==> src/rtl/dcm_avg_ctrl.sv <==
// ----------------------------------------------------------------------------
// dcm_avg_ctrl
//   Duty-cycle-measurement sequencer for a thermometer-code pulse shrinker.
//   Each sample runs clear -> arm -> capture. The captured thermometer code is
//   converted to a count of leading ones and accumulated. Two-to-the-
//   SAMPLES_LOG2 samples are taken for each measured polarity. When the run is
//   complete, the per-polarity averages and their signed difference are
//   published and held until the consumer acknowledges them with finish.
//
// Ports
//   clk_in        measurement clock (posedge)
//   rst           asynchronous active-high reset
//   request       start a measurement (taken only when idle)
//   finish        consumer done with results (taken only in DONE)
//   mode[1:0]     0 = high phase only, 1 = low phase only, 2/3 = high then low
//   theta[LEVEL]  shrinker thermometer code, bit 0 = first stage
//   shrinker_rst  clear to shrinker / SR latches (1 = cleared)
//   pos_neg       polarity select for shrinker input mux (0 = clk, 1 = ~clk)
//   busy          high from accept until DONE is left
//   ready         results valid, held until finish
//   avg_pos       averaged high-phase count
//   avg_neg       averaged low-phase count
//   diff          avg_pos - avg_neg, two's complement
//   bubble_err    sticky per run: some captured code was not a thermometer code
//   state_dbg     current FSM state, for observation only
//
// Handshake: request is a level that is sampled only in IDLE; a high level at
// an edge in IDLE is the accept. ready stays high in DONE until finish is seen
// high at an edge; finish takes priority over request in DONE, and a new
// request is only considered once the FSM is back in IDLE.
// ----------------------------------------------------------------------------
module dcm_avg_ctrl #(
    parameter int LEVEL        = 20,
    parameter int SAMPLES_LOG2 = 2,
    parameter int CLEAR_CYC    = 2,
    parameter int SETTLE       = 7,
    localparam int CW          = $clog2(LEVEL + 1)
) (
    input  logic             clk_in,
    input  logic             rst,
    input  logic             request,
    input  logic             finish,
    input  logic [1:0]       mode,
    input  logic [LEVEL-1:0] theta,
    output logic             shrinker_rst,
    output logic             pos_neg,
    output logic             busy,
    output logic             ready,
    output logic [CW-1:0]    avg_pos,
    output logic [CW-1:0]    avg_neg,
    output logic [CW:0]      diff,
    output logic             bubble_err,
    output logic [2:0]       state_dbg
);

    localparam int AW    = CW + SAMPLES_LOG2;
    localparam int N     = 1 << SAMPLES_LOG2;
    localparam int IW    = SAMPLES_LOG2 + 1;
    localparam int TMAX  = (CLEAR_CYC > SETTLE) ? CLEAR_CYC : SETTLE;
    localparam int TW    = $clog2(TMAX + 1);

    typedef enum logic [2:0] {
        S_IDLE     = 3'd0,
        S_CLEAR    = 3'd1,
        S_ARM      = 3'd2,
        S_CAPTURE  = 3'd3,
        S_DONE_PRE = 3'd4,
        S_DONE     = 3'd5
    } state_t;

    state_t          state;
    state_t          next_state;

    logic [TW-1:0]   tmr;
    logic [IW-1:0]   idx;
    logic [IW-1:0]   idx_inc;
    logic [1:0]      mode_q;
    logic [AW-1:0]   acc_pos;
    logic [AW-1:0]   acc_neg;

    logic [CW-1:0]   lead_cnt;
    logic            seen_zero;
    logic            bubble_hit;

    logic            clear_done;
    logic            arm_done;
    logic            last_sample;
    logic            switch_pol;
    logic [CW-1:0]   avg_pos_nxt;
    logic [CW-1:0]   avg_neg_nxt;

    // Leading-ones count from bit 0; any 1 above the first 0 is a bubble.
    always_comb begin
        lead_cnt   = '0;
        seen_zero  = 1'b0;
        bubble_hit = 1'b0;
        for (int i = 0; i < LEVEL; i++) begin
            if (!seen_zero) begin
                if (theta[i]) lead_cnt = lead_cnt + CW'(1);
                else          seen_zero = 1'b1;
            end else if (theta[i]) begin
                bubble_hit = 1'b1;
            end
        end
    end

    assign clear_done  = (tmr == TW'(CLEAR_CYC - 1));
    assign arm_done    = (tmr == TW'(SETTLE - 1));
    assign idx_inc     = idx + IW'(1);
    assign last_sample = (idx_inc == IW'(N));
    // Finished the high-phase batch of a two-polarity run: go measure low phase.
    assign switch_pol  = last_sample && mode_q[1] && !pos_neg;

    assign avg_pos_nxt = acc_pos[AW-1:SAMPLES_LOG2];
    assign avg_neg_nxt = acc_neg[AW-1:SAMPLES_LOG2];

    // State register
    always_ff @(posedge clk_in or posedge rst) begin
        if (rst) state <= S_IDLE;
        else     state <= next_state;
    end

    // Next-state logic
    always_comb begin
        next_state = state;
        case (state)
            S_IDLE:     if (request) next_state = S_CLEAR;
            S_CLEAR:    if (clear_done) next_state = S_ARM;
            S_ARM:      if (arm_done) next_state = S_CAPTURE;
            S_CAPTURE:  begin
                if (!last_sample || switch_pol) next_state = S_CLEAR;
                else                            next_state = S_DONE_PRE;
            end
            S_DONE_PRE: next_state = S_DONE;
            S_DONE:     if (finish) next_state = S_IDLE;
            default:    next_state = S_IDLE;
        endcase
    end

    // Shrinker runs only in ARM and CAPTURE; decoded from state so that an
    // asynchronous reset forces it high at once.
    assign shrinker_rst = !((state == S_ARM) || (state == S_CAPTURE));
    assign busy         = (state != S_IDLE);
    assign ready        = (state == S_DONE);
    assign state_dbg    = state;

    // Datapath: timers, sample index, accumulators and published results
    always_ff @(posedge clk_in or posedge rst) begin
        if (rst) begin
            tmr        <= '0;
            idx        <= '0;
            mode_q     <= '0;
            pos_neg    <= 1'b0;
            acc_pos    <= '0;
            acc_neg    <= '0;
            avg_pos    <= '0;
            avg_neg    <= '0;
            diff       <= '0;
            bubble_err <= 1'b0;
        end else begin
            case (state)
                S_IDLE: begin
                    if (request) begin
                        tmr        <= '0;
                        idx        <= '0;
                        mode_q     <= mode;
                        pos_neg    <= (mode == 2'd1);
                        acc_pos    <= '0;
                        acc_neg    <= '0;
                        bubble_err <= 1'b0;
                    end
                end
                S_CLEAR: tmr <= clear_done ? '0 : tmr + TW'(1);
                S_ARM:   tmr <= arm_done   ? '0 : tmr + TW'(1);
                S_CAPTURE: begin
                    if (pos_neg) acc_neg <= acc_neg + AW'(lead_cnt);
                    else         acc_pos <= acc_pos + AW'(lead_cnt);
                    bubble_err <= bubble_err | bubble_hit;
                    if (switch_pol) begin
                        pos_neg <= 1'b1;
                        idx     <= '0;
                    end else begin
                        idx     <= idx_inc;
                    end
                end
                S_DONE_PRE: begin
                    avg_pos <= avg_pos_nxt;
                    avg_neg <= avg_neg_nxt;
                    diff    <= {1'b0, avg_pos_nxt} - {1'b0, avg_neg_nxt};
                end
                default: ;
            endcase
        end
    end

endmodule

==> config.mk <==
export PLATFORM = ihp-sg13g2
export DESIGN_NAME = dcm_avg_ctrl
export DESIGN_NICKNAME = d
export VERILOG_FILES = /design/src/rtl/dcm_avg_ctrl.sv
export SDC_FILE = /design/constraint.sdc
export NUM_CORES = 1
export LEC_CHECK = 0
export BUFFER_PORTS_ARGS = -buffer_cell sg13g2_buf_2
export CORE_ASPECT_RATIO = 1.5
export CORE_UTILIZATION = 51
export CTS_CLUSTER_SIZE = 8
export DETAILED_ROUTE_END_ITERATION = 6
export PLACE_DENSITY = 0.72
export SYNTH_ARGS = -nofsm -noshare
export SYNTH_HDL_FRONTEND = slang
export SYNTH_SLANG_ARGS = --single-unit
export TNS_END_PERCENT = 30
==> constraint.sdc <==
create_clock -name clk_in -period 2.7 [get_ports clk_in]
set_clock_uncertainty 0.1 [all_clocks]
set_input_delay 0 -clock clk_in [delete_from_list [all_inputs] [get_ports clk_in]]
set_output_delay 0 -clock clk_in [all_outputs]
set_load 0.01 [all_outputs]
## After elaboration in Yosys (flattened, before gate mapping)

Cells that the tools add are included.

- Register bits after elaboration: 43
- Input port bits: 26
- Word-level logic and storage cells: 206

- Add/subtract/negate cells: 24
- Reduce and logical (&&, ||, !) cells: 18
- Bitwise operators: 1
- Equality and inequality tests: 16
- Multiplexer cells: 136

Operators with widths:

| kind | number |
|---|---|
| $mux 5 | 36 |
| $add 5x1->5 const B | 18 |
| $mux 1 | 79 |
| $pmux 7 s2 | 2 |
| $mux 3 | 9 |
| $mux 7 | 3 |
| $pmux 3 s6 | 1 |
| $add 7x5->7 | 2 |
| $ne 2x2->1 const B | 7 |
| $eq 3x3->1 const B | 4 |
| $pmux 3 s3 | 1 |
| $reduce_and 3->1 | 3 |
| $add 3x1->3 const B | 2 |
| $eq 3x1->1 const B | 2 |
| $eq 3x2->1 const B | 2 |
| $pmux 3 s2 | 1 |
| $reduce_and 2->1 | 3 |
| $reduce_bool 3->1 | 2 |
| $sub 5x5->6 | 1 |
| $mux 2 | 2 |
| $pmux 1 s2 | 2 |
| $reduce_and 4->1 | 1 |
| $logic_not 1->1 | 3 |
| $logic_not 3->1 | 1 |
| 6 further kinds | 8 |

## Logic depth before layout (Yosys ltp)

- Depth in word-level cells: 61
- Mapped depth: 18
- Gate-level depth less buffers: 13

## Worst setup path after synthesis

Ideal clock, no wire load.

- Path kind: input to register
- Start: in theta[5]
- End: reg acc_neg[5]
- Arrival: 2082 ps
- Stages on the path: 16
- Setup slack: 399 ps
- Setup time: 119 ps
- Required time: 2481 ps
- Cells stage by stage: buf_16 -> nand2b_2 -> and4_1 -> nor4_2 -> or2_1 -> a21oi_2 -> nor4_2 -> and4_1 -> buf_8 -> buf_16 -> o21ai_1 -> o21ai_1 -> nand4_1 -> a22oi_1 -> mux2_1 -> a21o_1

- Word-level cells in the longest chain between the ends: 47
- Elaborated cells between the ends (all ways): 62

Ends and longest elaborated chain:

| element | line | RTL |
|---|---|---|
| start, declared | 44 | `input logic [LEVEL-1:0] theta,` |
| $mux 5 | 99 | `if (theta[i]) lead_cnt = lead_cnt + CW'(1);` |
| $mux 5 | 98 | `if (!seen_zero) begin` |
| $add 5x1->5 | 99 |  |
| $mux 5 | 99 |  |
| $mux 5 | 98 |  |
| $add 5x1->5 | 99 |  |
| $mux 5 | 99 |  |
| $mux 5 | 98 |  |
| [... 31 more ...] | - |  |
| $mux 5 | 99 |  |
| $mux 5 | 98 |  |
| $add 5x1->5 | 99 |  |
| $mux 5 | 99 |  |
| $mux 5 * | 98 |  |
| $add 7x5->7 * | 176 | `if (pos_neg) acc_neg <= acc_neg + AW'(lead_cnt);` |
| $mux 7 * | 176 |  |
| $pmux 7 s2 * | 161 | `case (state)` |
| end signal, assigned | 176 |  |
| end, declared | 79 | `logic [AW-1:0] acc_neg;` |

Mark *: on every way between the ends. The rest lies on a longest branch, timed or not. The select of a mux whose other input is x is not followed.
A chain may end at the register's enable or synchronous reset.

## Worst setup path after layout

- Start: in theta[5]
- End: reg acc_pos[3]

- Word-level cells in the longest chain between the ends: 47
- Elaborated cells between the ends (all ways): 62

Ends and longest elaborated chain:

| element | line | RTL |
|---|---|---|
| $mux 5 | 99 |  |
| $mux 5 | 98 |  |
| $add 5x1->5 | 99 |  |
| $mux 5 | 99 |  |
| $mux 5 | 98 |  |
| $add 5x1->5 | 99 |  |
| $mux 5 | 99 |  |
| $mux 5 | 98 |  |
| [... 31 more ...] | - |  |
| $mux 5 | 99 |  |
| $mux 5 | 98 |  |
| $add 5x1->5 | 99 |  |
| $mux 5 | 99 |  |
| $mux 5 * | 98 |  |
| $add 7x5->7 * | 177 | `else acc_pos <= acc_pos + AW'(lead_cnt);` |
| $mux 7 * | 176 |  |
| $pmux 7 s2 * | 161 |  |
| end signal, assigned | 177 |  |
| end, declared | 78 | `logic [AW-1:0] acc_pos;` |

Marked as above.

==> reports/results.ini <==
[sta]
finalMaxSlewViolations = 0
final.setup.tns_ns = 0
period_needed_ns = 2.477
tightest_slew_ns = 0.3826
drv_fanout = 0
rsz0062_at_grt = false
whs_ns = 0.1766
hold_viol = 0
fin_crit_sh = 0.9175
setup_ws_ns = 0.2227
max_slew_margin = 0.8474
max_freq_mhz = 403.7
setup_viol_count_final = 0

[place]
gp_congestion = 0.4890
numPortBuffers = 49
numPlacedInstances = 518
hpwl_mm = 10.58
place_ws_ns = 0.03166

[die]
ios = 50
dieArea_sq_um = 21950
rows = 36
die_width_microns = 127.0
initial_core_util = 0.5185
fp.coreArea_sq_um = 12480
die_h_microns = 172.9
taps = 0

[synth]
avgSynthCellArea_sq_um = 13.53
synth-simple-area-share = 0.2931
synth_xor_area_frac = 0.03815
synth_cells = 478
synth_area_sq_um = 6468
synthFlopType = dfrbpq_1
synth-compound-area-share = 0.2030
synth_warnings = 1
synthMuxAreaShare = 0.04208
synth_comb_area_leader = simple AND/OR/NAND/NOR gates
synth_nets = 504
synth-seq-cells = 42
synthDistinctLibCells = 36
ys_seq_area_frac = 0.3181

[critical_path]
path_buf_inv = 4
arrival_ns = 2.49
cp-end-kind = flip-flop
critPathMaxFanout = 7
start_kind = primary input
cpPeakStageDelay_ns = 0.28
crit_path_top_delay_cell = and4_1
ff2ff_path_depth = 10
worst-path-stages = 16
cp.required_ns = 2.71
path_delay_family = simple AND/OR/NAND/NOR gates
cp_cell_sequence = buf_2 > nand2b_2 > nor3_1 > a221oi_1 > o21ai_1 > buf_2 > nand2_1 > nor4_2 > and4_1 > buf_1 > nor4_1 > nor4_2 > xor2_1 > mux2_1 > a22oi_1 > inv_1
path_class = primary input to flip-flop

[route]
drtAntennaViolNets = 0
drt-initial-drc-count = 280
num_vias = 3618
viasPerCell = 6.663
drt_pass1_iterations = 4
drt_wl_total_mm = 12.95
drc = 0
post_drt_wl_per_cell_microns = 23.84

[final_layout]
areaGrowthSynthToFinish_pct = 7.097
fillCellCount = 724
final_nets = 565
n_antenna_cell = 0
drive_above_1_share = 0.1308
layout_common_cells = 60 x o21ai_1, 51 x buf_2, 47 x nor2_1
layout_commonest_cell = o21ai_1
instances_no_fill = 543
fin_util = 0.5553

[grt]
antenna_found_initial = 0
grt_max_degree = 9
grt_pass1_wl_mm = 20.69
overflow = 0
grt_pass1_vias = 3308
grt_use_total = 0.08288

[cts]
htreeDepth = 3
cts_num_sinks = 42
cts_tree = built
root_buffer = buf_4
cts.path.max_buffers = 2
cts_buffers = 9
cts.clk_slew.worst_paths_ns = 0.04
clk_latency_ns = 0.23

[outcome]
status = finished clean

[worst_hold_path]
holdCritPathClass = primary input to flip-flop
worstHoldPathCells = 5

[flow_run]
maxCapViolations = 0

[power]
ir_worst_vdd_mv = 2.720
power.density_nw_per_um2 = 320.6
leakagePower_nw = 375.5

==> path summary, 6_finish.rpt <==
path | from | slack, ns | to
max | theta[5] | 0.22 | acc_pos[3]$_DFFE_PP0P_
min | theta[14] | 0.18 | acc_neg[0]$_DFFE_PP0P_
max reg2reg | acc_neg[0]$_DFFE_PP0P_ | 0.81 | acc_neg[5]$_DFFE_PP0P_
min reg2reg | state_dbg[2]$_DFFE_PP0P_ | 0.18 | state_dbg[1]$_DFFE_PP0P_
max in group asynchronous | rst | 1.40 | avg_pos[0]$_DFFE_PP0P_
min in group asynchronous | rst | 0.36 | tmr[0]$_DFFE_PP0P_
==> worst register-to-register path: stages (launching register included) <==
cell,delay (ns)
dfrbpq_1,0.23
and2_1,0.11
and4_1,0.16
a22oi_1,0.16
o21ai_1,0.15
o21ai_1,0.11
o21ai_1,0.17
nand4_1,0.18
a22oi_1,0.13
mux2_1,0.18
a21o_1,0.10
==> synthesized netlist by cell type, types with 3 or more instances <==
| master | n | area, sq um |
|---|---|---|
| nand4_1 | 5 | 54.43 |
| mux2_1 | 15 | 272.2 |
| and2_1 | 18 | 163.3 |
| xor2_1 | 4 | 58.06 |
| nor2_1 | 47 | 341.1 |
| nor2b_1 | 7 | 63.50 |
| dfrbpq_1 | 42 | 2058 |
| or2_1 | 3 | 27.22 |
| and4_1 | 5 | 72.58 |
| buf_4 | 11 | 159.7 |
| nand2_1 | 43 | 312.1 |
| o21ai_1 | 60 | 544.3 |
| nor4_2 | 4 | 87.09 |
| nor3_1 | 26 | 235.9 |
| a22oi_1 | 11 | 119.3 |
| a221oi_1 | 12 | 174.2 |
| and3_1 | 5 | 63.50 |
| inv_1 | 28 | 152.4 |
| buf_8 | 5 | 117.9 |
| nor4_1 | 8 | 87.09 |
| xnor2_1 | 13 | 188.7 |
| a21oi_1 | 27 | 244.9 |
| nand3_1 | 10 | 90.72 |
| buf_1 | 20 | 145.2 |
| nand2b_1 | 14 | 127.0 |
| a21o_1 | 17 | 215.9 |
| nand3b_1 | 8 | 101.6 |
==> report_power, final <==
group          switching, mW  internal, mW  total, mW
Combinational          0.437         0.312      0.749
Clock                  0.143         0.129      0.272
Sequential             0.103          1.10       1.20
Total                  0.683          1.54       2.22
==> layout make-up <==
| class | count | area (sq um) | share of cell area |
|---|---|---|---|
| clock buffer | 9 | 130.6 | 0.01886 |
| clock inverter | 6 | 32.66 | 0.004715 |
| inverter | 29 | 159.7 | 0.02305 |
| multi-input combinational | 368 | 3736 | 0.5393 |
| sequential | 42 | 2058 | 0.2970 |
| timing repair buffer | 89 | 811.0 | 0.1171 |
==> sequential cells by signal, summed over array words and instances (netlist names) <==
name        cells
avg_neg         5
state_dbg       3
avg_pos         5
acc_neg         7
bubble_err      1
pos_neg         1
acc_pos         7
tmr             3
mode_q          1
idx             3
diff            6
==> routing by layer <==
layer   vias to the layer above  part of all wire  wire, microns  track usage
Metal1                     1825                 -              -            -
Metal4                        0             0.086           1116     0.007054
Metal5                        -                 0              0            0
Metal2                     1627              0.57           7362       0.2434
Metal3                      166              0.35           4468      0.09707
==> per-stage QoR <==
step                power (mW)  area (sq um)
finish                   2.221          6927
global route             2.361          6927
CTS                      2.226          6906
detailed placement       1.937          6612
global placement         1.914          6612
floorplan                1.726          6468
==> kinds of logic after synthesis <==
group	count (synthesis)
AOI/OAI and AO/OA	128
muxes	15
DFF	42
xor gates and xnor gates	17
and+or+nand+nor	208
buffers and inverters	68
==> timing repair <==
item,4_1_cts,5_1_grt
hold buffers,8,0
resized for setup,0,1
endpoints found under the setup margin,0,1
setup buffers,0,2
endpoints found under the hold margin,10,0
Power figures use the tool's default switching activity.
